===== src/rtl/maze_navigator.sv =====
// Depth-first maze solver: walks a 16x16 grid from START_LOC toward GOAL_LOC,
// keeping the current path on an external location stack.
module maze_navigator #(
  parameter logic [7:0] START_LOC = 8'h00,
  parameter logic [7:0] GOAL_LOC  = 8'hFF
) (
  input  logic       clk,
  input  logic       rst,
  input  logic       start,
  output logic       maze_rd,
  output logic [7:0] maze_addr,
  input  logic       maze_data,
  output logic       stk_push,
  output logic       stk_pop,
  output logic [7:0] stk_din,
  input  logic [7:0] stk_dout,
  input  logic       stk_nonempty,
  output logic [7:0] cur_loc,
  output logic       busy,
  output logic       done,
  output logic       fail
);

  typedef enum logic [3:0] {
    S_IDLE, S_DRAIN, S_EVAL, S_RD, S_WAIT, S_MOVE, S_POP, S_POPW, S_DONE, S_FAIL
  } state_t;

  state_t       state_q, state_d;
  logic [7:0]   cur_loc_q, cur_loc_d;
  logic [7:0]   cand_q, cand_d;
  logic [2:0]   dir_q, dir_d;
  logic [255:0] visited_q, visited_d;

  logic [3:0] row, col;
  logic [7:0] nbr;
  logic       nbr_in_grid;

  assign row = cur_loc_q[7:4];
  assign col = cur_loc_q[3:0];

  // Neighbour selected by dir: up, right, down, left; edges never wrap.
  always_comb begin
    nbr         = '0;
    nbr_in_grid = 1'b0;
    case (dir_q)
      3'd0: begin nbr = {row - 4'd1, col}; nbr_in_grid = (row != 4'd0);  end
      3'd1: begin nbr = {row, col + 4'd1}; nbr_in_grid = (col != 4'd15); end
      3'd2: begin nbr = {row + 4'd1, col}; nbr_in_grid = (row != 4'd15); end
      3'd3: begin nbr = {row, col - 4'd1}; nbr_in_grid = (col != 4'd0);  end
      default: begin nbr = '0; nbr_in_grid = 1'b0; end
    endcase
  end

  always_comb begin
    state_d   = state_q;
    cur_loc_d = cur_loc_q;
    cand_d    = cand_q;
    dir_d     = dir_q;
    visited_d = visited_q;
    maze_rd   = 1'b0;
    maze_addr = '0;
    stk_push  = 1'b0;
    stk_pop   = 1'b0;
    stk_din   = '0;

    case (state_q)
      S_IDLE, S_DONE, S_FAIL: begin
        if (start) begin
          visited_d = '0;
          state_d   = S_DRAIN;
        end
      end
      S_DRAIN: begin
        stk_pop = stk_nonempty;
        if (!stk_nonempty) begin
          cur_loc_d            = START_LOC;
          visited_d[START_LOC] = 1'b1;
          dir_d                = '0;
          state_d              = S_EVAL;
        end
      end
      S_EVAL: begin
        if (cur_loc_q == GOAL_LOC) begin
          state_d = S_DONE;
        end else if (dir_q == 3'd4) begin
          state_d = stk_nonempty ? S_POP : S_FAIL;
        end else if (!nbr_in_grid || visited_q[nbr]) begin
          dir_d = dir_q + 3'd1;
        end else begin
          cand_d  = nbr;
          state_d = S_RD;
        end
      end
      S_RD: begin
        maze_rd   = 1'b1;
        maze_addr = cand_q;
        state_d   = S_WAIT;
      end
      S_WAIT: begin
        if (maze_data) begin
          dir_d   = dir_q + 3'd1;
          state_d = S_EVAL;
        end else begin
          state_d = S_MOVE;
        end
      end
      S_MOVE: begin
        stk_push          = 1'b1;
        stk_din           = cur_loc_q;
        cur_loc_d         = cand_q;
        visited_d[cand_q] = 1'b1;
        dir_d             = '0;
        state_d           = S_EVAL;
      end
      S_POP: begin
        stk_pop = 1'b1;
        state_d = S_POPW;
      end
      S_POPW: begin
        cur_loc_d = stk_dout;
        dir_d     = '0;
        state_d   = S_EVAL;
      end
      default: state_d = S_IDLE;
    endcase
  end

  always_ff @(posedge clk or posedge rst) begin
    if (rst) begin
      state_q   <= S_IDLE;
      cur_loc_q <= '0;
      cand_q    <= '0;
      dir_q     <= '0;
      visited_q <= '0;
    end else begin
      state_q   <= state_d;
      cur_loc_q <= cur_loc_d;
      cand_q    <= cand_d;
      dir_q     <= dir_d;
      visited_q <= visited_d;
    end
  end

  assign cur_loc = cur_loc_q;
  assign busy    = !(state_q inside {S_IDLE, S_DONE, S_FAIL});
  assign done    = (state_q == S_DONE);
  assign fail    = (state_q == S_FAIL);

endmodule


===== config.mk =====
export PLATFORM = ihp-sg13g2
export DESIGN_NAME = maze_navigator
export DESIGN_NICKNAME = d
export VERILOG_FILES = /design/src/rtl/maze_navigator.sv
export SDC_FILE = /design/constraint.sdc
export NUM_CORES = 1
export LEC_CHECK = 0
export BUFFER_PORTS_ARGS = -buffer_cell sg13g2_buf_2
export CAP_MARGIN = 10
export CORE_ASPECT_RATIO = 0.7
export CORE_UTILIZATION = 56
export DETAILED_ROUTE_END_ITERATION = 6
export PLACE_DENSITY = 0.75
export SLEW_MARGIN = 0
export SYNTH_ARGS = -nofsm -noshare
export SYNTH_HDL_FRONTEND = slang
export SYNTH_SLANG_ARGS = --single-unit

===== constraint.sdc =====
create_clock -name clk -period 5.06 [get_ports clk]
set_clock_uncertainty 0.05 [all_clocks]
set_input_delay 0.506 -clock clk [delete_from_list [all_inputs] [get_ports clk]]
set_output_delay 0.506 -clock clk [all_outputs]
set_load 0.02 [all_outputs]

==> impl_metrics.env, run 1 <==
export IMPL_synth_compound_area_share_pct=13.72
export IMPL_ir_worst_vdd_mv=3.800
export IMPL_drv_fanout=0
export IMPL_worst_pin_slew_ns=1.439
export IMPL_yosys_area_share_xor_xnor_pct=0.9265
export IMPL_nets=1723
export IMPL_die_h_um=217.5
export IMPL_hold_ws_ns=0.2296
export IMPL_finalSetupViolCount=0
export IMPL_initial_core_util_pct=57.63
export IMPL_grt_max_degree=9
export IMPL_dp_cells=1664
export IMPL_synth_cell_type_count=39
export IMPL_cts_hold_buffers_added=0
export IMPL_synth_comb_area_leader="simple AND/OR/NAND/NOR gates"
export IMPL_die_w_um=295.7
export IMPL_routabilityCongestion=0.5366
export IMPL_area_growth_pct=9.761
export IMPL_cp_data_required_time_ns=5.21
export IMPL_switching_power_mw=2.531
export IMPL_arrival_ns=3.80
export IMPL_wirelength_mm=62.01
export IMPL_overflow=0
export IMPL_numCtsBuffers=44
export IMPL_fp_row_count=47
export IMPL_finalHoldViolations=0
export IMPL_wirelength_metal2_mm=27.43
export IMPL_ys_ff_latch=279
export IMPL_antenna_found_initial=0
export IMPL_status="complete, no violations"
export IMPL_root_buffer="buf_8"
export IMPL_setup_tns_final_ns=0
export IMPL_muxShareOfSynthArea_pct=9.210
export IMPL_ant_nets=0
export IMPL_syn_area_per_cell_um2=17.17
export IMPL_dr_wl_metal4_mm=3.091
export IMPL_antennaDiodeCount=0
export IMPL_final_cells=1714
export IMPL_crit_type="register to register"
export IMPL_design_power_total_mw=8.256
export IMPL_cp_end_kind="register"
export IMPL_synth_area_top_cells="dfrbpq_1 (51%), a21oi_1 (9.3%), nor2_1 (9.0%)"
export IMPL_rsz0062_at_grt="no"
export IMPL_synth_simple_gate_area_share_pct=18.80
export IMPL_synth_top_area_share_pct=51.32
export IMPL_path_max_fanout=8
export IMPL_max_freq_mhz=273.9
export IMPL_drv_cap=0
export IMPL_tap_cells=0
export IMPL_drive_gt1_share_pct=6.243
export IMPL_utilization_pct=63.25
export IMPL_seqPwrFrac_pct=39.2
export IMPL_ios=43
export IMPL_period_needed_ns=3.651
export IMPL_grt_usage_pct=12.35
export IMPL_grt_pass1_wl_mm=93.46
export IMPL_syn_cell_area_um2=26640
export IMPL_power_density_nw_per_um2=282.4
export IMPL_power_frac_comb_pct=37.2
export IMPL_seq_area_frac_synth_pct=51.32
export IMPL_p_leak_nw=1242
export IMPL_routed_via_density=7.283
export IMPL_vias=12480
export IMPL_grt_pass1_vias=12510
export IMPL_post_drt_wl_per_cell_um=36.18
export IMPL_relSlewSlack_pct=42.63
export IMPL_synth_main_ff_cell="dfrbpq_1"
export IMPL_first_iter_violations=923
export IMPL_drc=0
export IMPL_yosysWarnings=1
export IMPL_rr_worst_depth=13
export IMPL_period_share_pct=72.16
export IMPL_clkPwrFrac_pct=23.6
export IMPL_postCtsSetupBuffers=0
export IMPL_nFillCells=2207
export IMPL_coreArea_um2=46220
export IMPL_whs_path_depth=2
export IMPL_cts_path_max_buffers=3
export IMPL_syn_nets=1564
export IMPL_route_metal3_wl_mm=31.30
export IMPL_syn_inst=1551
export IMPL_clk_pin_slew_ns=0.03
export IMPL_firstDrtPassIters=5
export IMPL_clock_latency_ns=0.32
export IMPL_dp_hpwl_mm=46.90
export IMPL_report_final_slew_viol_count=0
export IMPL_yosys_area_top_type="dfrbpq_1"
export IMPL_cts_tree="built"
export IMPL_cts_resized_gates=0
export IMPL_p_sw_share_pct=30.65
export IMPL_numClockSinks=279
export IMPL_die_area_um2=64300
export IMPL_h_tree_depth=3
export IMPL_io_buffer_count=42
export IMPL_hold_class="register to register"
export IMPL_cp_start_kind="register"
export IMPL_p_int_mw=5.724
==> stage by stage <==
stage / area [um^2] / setup WS, ns
after CTS: 29240 / 1.550
after detailed placement: 27200 / 1.571
after global routing: 29240 / 1.345
after floorplan: 26640 / 1.916
final: 29240 / 1.409
after global placement: 27200 / 1.733
==> layout make-up <==
class	instances	area [um^2]	share of cell area [%]
flip-flops and latches	279	13670	46.75
repair buffers	255	1929	6.597
clock buffers	49	2027	6.932
clock inverters	1	5.443	0.01862
multi-input cells	1086	11360	38.87
inverters	44	243.1	0.8316
==> cell usage in the layout (no fill, tap or decap), drive strengths merged <==
master,count
nand2b,22
a21o,9
dfrbpq,279
a22oi,24
or3,5
and2,30
nand4,15
nor2,331
mux4,42
nor4,24
inv,45
mux2,47
buf,304
o21ai,49
and3,7
a21oi,276
and4,6
a221oi,22
or4,4
nand3b,12
nor2b,19
or2,10
xor2,5
nor3,36
nand3,20
nand2,59
xnor2,12
==> power groups by stage <==
stage	combinational [mW]	clock, mW	sequential [mW]
after floorplan	2.14	0	3.23
after global placement	2.92	0	3.25
after detailed placement	2.96	0	3.25
after CTS	2.98	1.94	3.23
after global routing	3.22	2.02	3.24
final	3.07	1.95	3.23
==> synthesized netlist by cell type, types with 2 or more instances <==
cell        n
a21oi_2     2
and2_1     30
mux4_1     42
nand2_1    56
and3_1      7
a22oi_1    24
nand2_2     3
nor4_2      2
nor2b_2     2
mux2_1     47
buf_4      11
nand3b_1   12
nor4_1     22
nor2_1    331
nand3_1    20
or3_1       5
buf_8       9
a21oi_1   274
nor3_2      2
buf_16      2
a21o_1      8
or2_1      10
o21ai_1    49
or4_1       4
buf_1     104
nor3_1     34
and4_1      6
dfrbpq_1  279
nand4_1    15
nand2b_1   21
xnor2_1    12
inv_1      43
nor2b_1    17
buf_2      16
a221oi_1   22
xor2_1      5
==> worst max-delay path: stages (launching register included) <==
cell	delay, ns
dfrbpq_1	0.22
xnor2_1	0.21
nor2_1	0.34
buf_2	0.27
buf_1	0.28
buf_1	0.32
mux4_1	0.35
a221oi_1	0.22
nor4_2	0.09
a221oi_1	0.38
or3_1	0.20
a21oi_2	0.05
nor3_2	0.31
mux2_1	0.23
==> cell families (layout without fill, tap and decap cells) <==
logic type | after synthesis | in the layout
buffers and inverters | 186 | 349
AND/OR/NAND/NOR | 600 | 600
multiplexers | 89 | 89
XOR/XNOR | 17 | 17
flip-flops | 279 | 279
AO/OA/AOI/OAI | 380 | 380
==> sequential cells by signal, summed over array words and instances (netlist names) <==
name	flops
cand_q	8
state_q	4
cur_loc	8
visited_q	256
dir_q	3
==> path summary, 6_finish.rpt <==
check / end / start / slack, ns
worst min register to register: visited_q[18] / visited_q[18] / 0.23
worst min-delay path: visited_q[18] / visited_q[18] / 0.23
min in group asynchronous: visited_q[244] / rst / 0.55
worst max-delay path: cand_q[7] / dir_q[0] / 1.41
worst max register to register: cand_q[7] / dir_q[0] / 1.41
max in group asynchronous: state_q[1] / rst / 3.17
==> metal layers <==
layer   vias to the layer above  share of wire (%)  track usage [%]
Metal5                        -               0.31          0.04750
Metal4                       26                5.0           0.7138
Metal3                      534                 50            22.50
Metal2                     5959                 44            26.50
Metal1                     5964                  -                -
Note: power is estimated with default switching activity, not from simulation.
==> inputs of run 2 (changes only) <==
--- a/config.mk
+++ b/config.mk
@@ -5,12 +5,13 @@
 export SDC_FILE = /design/constraint.sdc
 export NUM_CORES = 1
 export LEC_CHECK = 0
+export ABC_AREA = 1
 export BUFFER_PORTS_ARGS = -buffer_cell sg13g2_buf_2
 export CAP_MARGIN = 10
 export CORE_ASPECT_RATIO = 0.7
 export CORE_UTILIZATION = 56
 export DETAILED_ROUTE_END_ITERATION = 6
-export PLACE_DENSITY = 0.75
+export PLACE_DENSITY = 0.74
 export SLEW_MARGIN = 0
 export SYNTH_ARGS = -nofsm -noshare
 export SYNTH_HDL_FRONTEND = slang
==> constraint.sdc (replaced) <==
create_clock -name clk -period 3.23 [get_ports clk]
set_clock_uncertainty 0.05 [all_clocks]
set_input_delay 0.323 -clock clk [delete_from_list [all_inputs] [get_ports clk]]
set_output_delay 0.323 -clock clk [all_outputs]
set_load 0.02 [all_outputs]
==> impl_metrics.env, run 2 <==
export IMPL_status="complete, no violations"
export IMPL_synth_area_top_cells="dfrbpq_1 (50%), nand2_1 (12%), a21oi_1 (10%)"
export IMPL_max_stage_delay_ns=0.20
export IMPL_ant_nets=0
export IMPL_path_max_fanout=8
export IMPL_regArea_um2=13670
export IMPL_coreArea_um2=47990
export IMPL_syn_nets=1972
export IMPL_clock_latency_ns=0.32
export IMPL_routabilityCongestion=0.5065
export IMPL_relSlewSlack_pct=63.88
export IMPL_antenna_found_initial=0
export IMPL_synth_main_ff_cell="dfrbpq_1"
export IMPL_antennaDiodeCount=0
export IMPL_muxShareOfSynthArea_pct=0
export IMPL_hold_class="input pin to register"
export IMPL_firstDrtPassIters=5
export IMPL_ys_ff_latch=279
export IMPL_wirelength_metal2_mm=28.60
export IMPL_root_buffer="buf_8"
export IMPL_period_needed_ns=2.927
export IMPL_overflow=0
export IMPL_grt_pass1_wl_mm=96.49
export IMPL_routed_via_density=6.479
export IMPL_grt_pass1_vias=13830
export IMPL_yosys_area_share_xor_xnor_pct=0.2110
export IMPL_min_to="cur_loc[0]"
export IMPL_period_share_pct=90.63
export IMPL_max_freq_mhz=341.6
export IMPL_yosysWarnings=1
export IMPL_numCtsBuffers=44
export IMPL_die_area_um2=66130
export IMPL_tap_cells=0
export IMPL_syn_inst=1959
export IMPL_nFillCells=2522
export IMPL_largest_reg_flops=256
export IMPL_final_setup_worst_slack_ns=0.3026
export IMPL_post_drt_wl_per_cell_um=28.87
export IMPL_dp_hpwl_mm=46.64
export IMPL_nets=2178
export IMPL_report_final_slew_viol_count=0
export IMPL_synth_compound_area_share_pct=14.69
export IMPL_seq_area_frac_synth_pct=49.67
export IMPL_clk_pin_slew_ns=0.03
export IMPL_wirelength_mm=62.62
export IMPL_rsz0062_at_grt="no"
export IMPL_h_tree_depth=3
export IMPL_syn_area_per_cell_um2=14.05
export IMPL_finalHoldViolations=0
export IMPL_grt_max_degree=9
export IMPL_initial_core_util_pct=57.35
export IMPL_hp_start="stk_dout[0]"
export IMPL_synth_simple_gate_area_share_pct=24.64
export IMPL_first_iter_violations=921
export IMPL_dr_wl_metal4_mm=2.747
export IMPL_whs_path_depth=3
export IMPL_io_buffer_count=42
export IMPL_fp_row_count=48
export IMPL_area_growth_pct=9.659
export IMPL_cp_common_cell="nand2_1"
export IMPL_yosys_area_top_type="dfrbpq_1"
export IMPL_drv_fanout=0
export IMPL_finalSetupViolCount=0
export IMPL_regMostFlops="visited_q"
export IMPL_vias=14050
export IMPL_synth_cell_type_count=28
export IMPL_multi_input_area_um2=10890
export IMPL_cts_path_max_buffers=3
export IMPL_rr_worst_depth=26
export IMPL_cp_start_kind="register"
export IMPL_grt_usage_pct=12.39
export IMPL_cp_data_required_time_ns=3.36
export IMPL_r2r_end="cand_q[2]"
export IMPL_synth_comb_area_leader="simple AND/OR/NAND/NOR gates"
export IMPL_numClockSinks=279
export IMPL_cts_tree="built"
export IMPL_drv_cap=0
export IMPL_worst_pin_slew_ns=0.9055
export IMPL_reg2reg_from="dir_q[0]"
export IMPL_setup_tns_final_ns=0
export IMPL_drive_gt1_share_pct=6.501
export IMPL_design_power_total_mw=11.19
export IMPL_final_common_cell="nand2_1"
export IMPL_cp_end_kind="register"
export IMPL_arrival_ns=3.06
export IMPL_route_metal3_wl_mm=30.89
export IMPL_synth_most_common_cell="nand2_1"
export IMPL_r2r_setup_slack_ns=0.30
export IMPL_place_ws_ns=0.2704
export IMPL_netlist_top_cells_count="nand2_1 (463), a21oi_1 (302), dfrbpq_1 (279)"
export IMPL_die_h_um=220.5
export IMPL_ir_worst_vdd_mv=20.16
export IMPL_syn_cell_area_um2=27520
export IMPL_die_w_um=300.0
export IMPL_power_density_nw_per_um2=370.9
export IMPL_crit_type="register to register"
export IMPL_cp_slowest_cell="dfrbpq_1"
export IMPL_synth_top_area_share_pct=49.67
export IMPL_p_leak_nw=1265
export IMPL_ios=43
export IMPL_crit_path_start="dir_q[0]"
export IMPL_layout_common_cells="nand2_1 (462), a21oi_1 (302), dfrbpq_1 (279), buf_1 (240), inv_1 (207)"
export IMPL_drc=0
export IMPL_cts_hold_buffers_added=0
-- run 2: cell types whose count changed after synthesis, moves of 47 or more --
cell,delta
mux2_1,-47
o21ai_1,+78
nand3_1,+118
nor2_1,-135
inv_1,+164
nand2_1,+407
-- run 2: how the worst max path moves through the flow --
| stage | to | slack (ns) |
|---|---|---|
| after global placement | cand_q[5] | 0.43 |
| after global routing | cand_q[2] | 0.03 |
| after detailed placement | cand_q[5] | 0.27 |
| final | cand_q[2] | 0.30 |
| after CTS | cand_q[5] | 0.23 |
| after floorplan | cand_q[0] | 0.27 |
-- run 2: routing by layer --
layer	GRT usage [%]	vias up	part of all wire, %
Metal5	0.2347	-	0.62
Metal4	0.3322	19	4.4
Metal3	21.97	488	49
Metal2	27.49	6663	46
Metal1	-	6883	-
-- run 2: power breakdown --
group | switching [mW] | internal (mW) | total (mW)
sequential | 0.126 | 5.03 | 5.15
clock | 1.05 | 2.00 | 3.05
combinational | 2.15 | 0.845 | 2.99
-- run 2: per-stage QoR --
| step | utilization [%] | hold slack, ns | cells | cell area (um^2) |
|---|---|---|---|---|
| final | 62.89 | 0.1758 | 2169 | 30180 |
| after global routing | 62.89 | 0.1400 | 2169 | 30180 |
| after CTS | 62.77 | 0.1476 | 2164 | 30120 |
| after detailed placement | 58.54 | 0.2217 | 2114 | 28090 |
| after global placement | 58.54 | 0.2191 | 2114 | 28090 |
| after floorplan | - | 0.2096 | 1959 | 27520 |
-- run 2: area by class of cell --
class | instances | area share (%)
clock inverters | 1 | 0.01804
multi-input cells | 1321 | 36.08
flip-flops and latches | 279 | 45.29
inverters | 210 | 3.848
clock buffers | 49 | 6.716
repair buffers | 309 | 8.045
-- run 2: timing repair --
item                                    in CTS  in global routing
resized for setup                            0                  4
setup buffers                                0                  5
endpoints found under the setup margin       0                  9
-- run 2: cells by family (layout without fill, tap and decap cells) --
family                    after synthesis  after routing
buffers and inverters                 359            569
DFF                                   279            279
xor gates and xnor gates                4              4
and+or+nand+nor                       875            875
AOI/OAI and AO/OA                     442            442
-- run 2: critical path: cells and delay by family, from the launching register on --
family                 cells  cell delay (ns)
and+or+nand+nor           16             1.33
buffers and inverters      7             1.03
DFF                        1             0.20
AOI/OAI and AO/OA          3             0.18
==> inputs of run 3 (changes only) <==
--- a/config.mk
+++ b/config.mk
@@ -9,9 +9,9 @@
 export BUFFER_PORTS_ARGS = -buffer_cell sg13g2_buf_2
 export CAP_MARGIN = 10
 export CORE_ASPECT_RATIO = 0.7
-export CORE_UTILIZATION = 56
+export CORE_UTILIZATION = 62
 export DETAILED_ROUTE_END_ITERATION = 6
-export PLACE_DENSITY = 0.74
+export PLACE_DENSITY = 0.78
 export SLEW_MARGIN = 0
 export SYNTH_ARGS = -nofsm -noshare
 export SYNTH_HDL_FRONTEND = slang
==> constraint.sdc (replaced) <==
create_clock -name clk -period 3.1 [get_ports clk]
set_clock_uncertainty 0.05 [all_clocks]
set_input_delay 0.31 -clock clk [delete_from_list [all_inputs] [get_ports clk]]
set_output_delay 0.31 -clock clk [all_outputs]
set_load 0.02 [all_outputs]
==> impl_metrics.env, run 3 (synthesis results as in run 2) <==
export IMPL_status="complete, no violations"
export IMPL_vias=14230
export IMPL_min_to="cur_loc[3]"
export IMPL_hp_start="stk_dout[3]"
export IMPL_post_drt_wl_per_cell_um=29.60
export IMPL_grt_usage_pct=13.87
export IMPL_antennaDiodeCount=0
export IMPL_clock_latency_ns=0.31
export IMPL_cts_resized_gates=0
export IMPL_wirelength_mm=64.25
export IMPL_nets=2180
export IMPL_place_area_um2=28170
export IMPL_reg2reg_from="dir_q[0]"
export IMPL_power_density_nw_per_um2=387.7
export IMPL_tap_cells=0
export IMPL_stdcell_area_um2=30210
export IMPL_relSlewSlack_pct=60.89
export IMPL_max_freq_mhz=348.5
export IMPL_cp_end_kind="register"
export IMPL_crit_type="register to register"
export IMPL_routabilityCongestion=0.5222
export IMPL_fp_row_count=46
export IMPL_report_final_slew_viol_count=0
export IMPL_setup_tns_final_ns=0
export IMPL_antenna_found_initial=0
export IMPL_worst_pin_slew_ns=0.9807
export IMPL_arrival_ns=2.96
export IMPL_cp_data_required_time_ns=3.19
export IMPL_cp_start_kind="register"
export IMPL_ant_nets=0
export IMPL_multi_input_area_um2=10880
export IMPL_coreArea_um2=43730
export IMPL_die_w_um=286.8
export IMPL_hold_class="input pin to register"
export IMPL_final_common_cell="nand2_1"
export IMPL_drive_gt1_share_pct=6.679
export IMPL_largest_reg_flops=256
export IMPL_area_growth_pct=9.765
export IMPL_path_max_fanout=8
export IMPL_root_buffer="buf_8"
export IMPL_drv_fanout=0
export IMPL_whs_path_depth=3
export IMPL_dp_hpwl_mm=47.34
export IMPL_routed_via_density=6.556
export IMPL_clk_pin_slew_ns=0.02
export IMPL_ios=43
export IMPL_grt_pass1_vias=14060
export IMPL_grt_pass1_wl_mm=98.76
export IMPL_nFillCells=2122
export IMPL_regMostFlops="visited_q"
export IMPL_postCtsSetupBuffers=0
export IMPL_h_tree_depth=3
export IMPL_drv_cap=0
export IMPL_overflow=0
export IMPL_utilization_pct=69.07
export IMPL_rsz0062_at_grt="no"
export IMPL_numCtsBuffers=44
export IMPL_die_h_um=211.3
export IMPL_r2r_setup_slack_ns=0.23
export IMPL_cts_hold_buffers_added=0
export IMPL_firstDrtPassIters=5
export IMPL_first_iter_violations=1089
export IMPL_period_share_pct=92.57
export IMPL_finalHoldViolations=0
export IMPL_drc=0
export IMPL_numClockSinks=279
export IMPL_ir_worst_vdd_mv=12.99
export IMPL_p_leak_nw=1009
export IMPL_layout_common_cells="nand2_1 (463), a21oi_1 (302), dfrbpq_1 (279), buf_1 (236), inv_1 (207)"
export IMPL_die_area_um2=60590
export IMPL_r2r_end="state_q[1]"
export IMPL_finalSetupViolCount=0
export IMPL_period_needed_ns=2.870
export IMPL_regArea_um2=13670
export IMPL_cts_tree="built"
export IMPL_grt_max_degree=9
export IMPL_cts_path_max_buffers=3
export IMPL_initial_core_util_pct=62.92
export IMPL_io_buffer_count=42
export IMPL_rr_worst_depth=22
run 3: cell types whose count changed in the layout (fill, tap and decap cells not counted):
cell	delta
nand2_2	-1
buf_1	-4
buf_4	+2
nor2b_2	-1
nor2b_1	+1
buf_2	+4
nand2_1	+1
run 3: stage by stage:
step                hold slack, ns  std cells  total power [mW]  setup WS, ns
floorplan                   0.2096       1959             7.724        0.1515
finish                      0.1816       2171             11.71        0.2304
CTS                         0.1463       2171             11.59        0.3495
detailed placement          0.2212       2121             8.440        0.3684
global route                0.1340       2171             12.10       0.01491
global placement            0.2188       2121             8.392        0.4668
run 3: where the power goes:
part	total (mW)	switching, mW	internal (mW)
Sequential	5.37	0.129	5.24
Combinational	3.18	2.29	0.887
Clock	3.16	1.08	2.08
run 3: layout make-up:
cell class / count / share of cell area [%]
flip-flops and latches: 279 / 45.25
multi-input cells: 1321 / 36.02
repair buffers: 311 / 8.157
clock buffers: 49 / 6.710
inverters: 210 / 3.844
clock inverters: 1 / 0.01802
run 3: worst max path at each step:
| stage | start | to | slack, ns | depth (start not counted) |
|---|---|---|---|---|
| finish | dir_q[0] | state_q[1] | 0.23 | 22 |
| global route | cur_loc[0] | state_q[3] | 0.01 | 24 |
| CTS | dir_q[0] | state_q[3] | 0.35 | 24 |
| detailed placement | dir_q[0] | cand_q[6] | 0.37 | 21 |
| global placement | dir_q[2] | state_q[3] | 0.47 | 23 |
| floorplan | rst | cand_q[0] | 0.15 | 1 |
run 3: routing by layer:
metal / track usage [%] / vias up / share of wire (%) / wire length, um
Metal4: 0.3866 / 38 / 6.1 / 3937
Metal5: 0.04009 / - / 0.47 / 302
Metal2: 30.48 / 6666 / 44 / 28450
Metal1: - / 6891 / - / -
Metal3: 25.01 / 639 / 49 / 31560
run 3: worst max-delay path: stages (launching register included):
cell and delay [ns]:
dfrbpq_1 0.20, buf_1 0.13, nor2_2 0.17, nand2_2 0.15
nand2_2 0.17, buf_2 0.17, buf_1 0.17, buf_1 0.14
nand2_1 0.06, o21ai_1 0.05, nand2_1 0.07, a21oi_1 0.09
nand2b_1 0.10, nand3_1 0.20, nand3_1 0.09, nand2_1 0.06
nor2b_1 0.07, nor2_1 0.04, nand2_1 0.07, nand2_2 0.08
nand2_2 0.07, nand3_1 0.18, o21ai_1 0.13
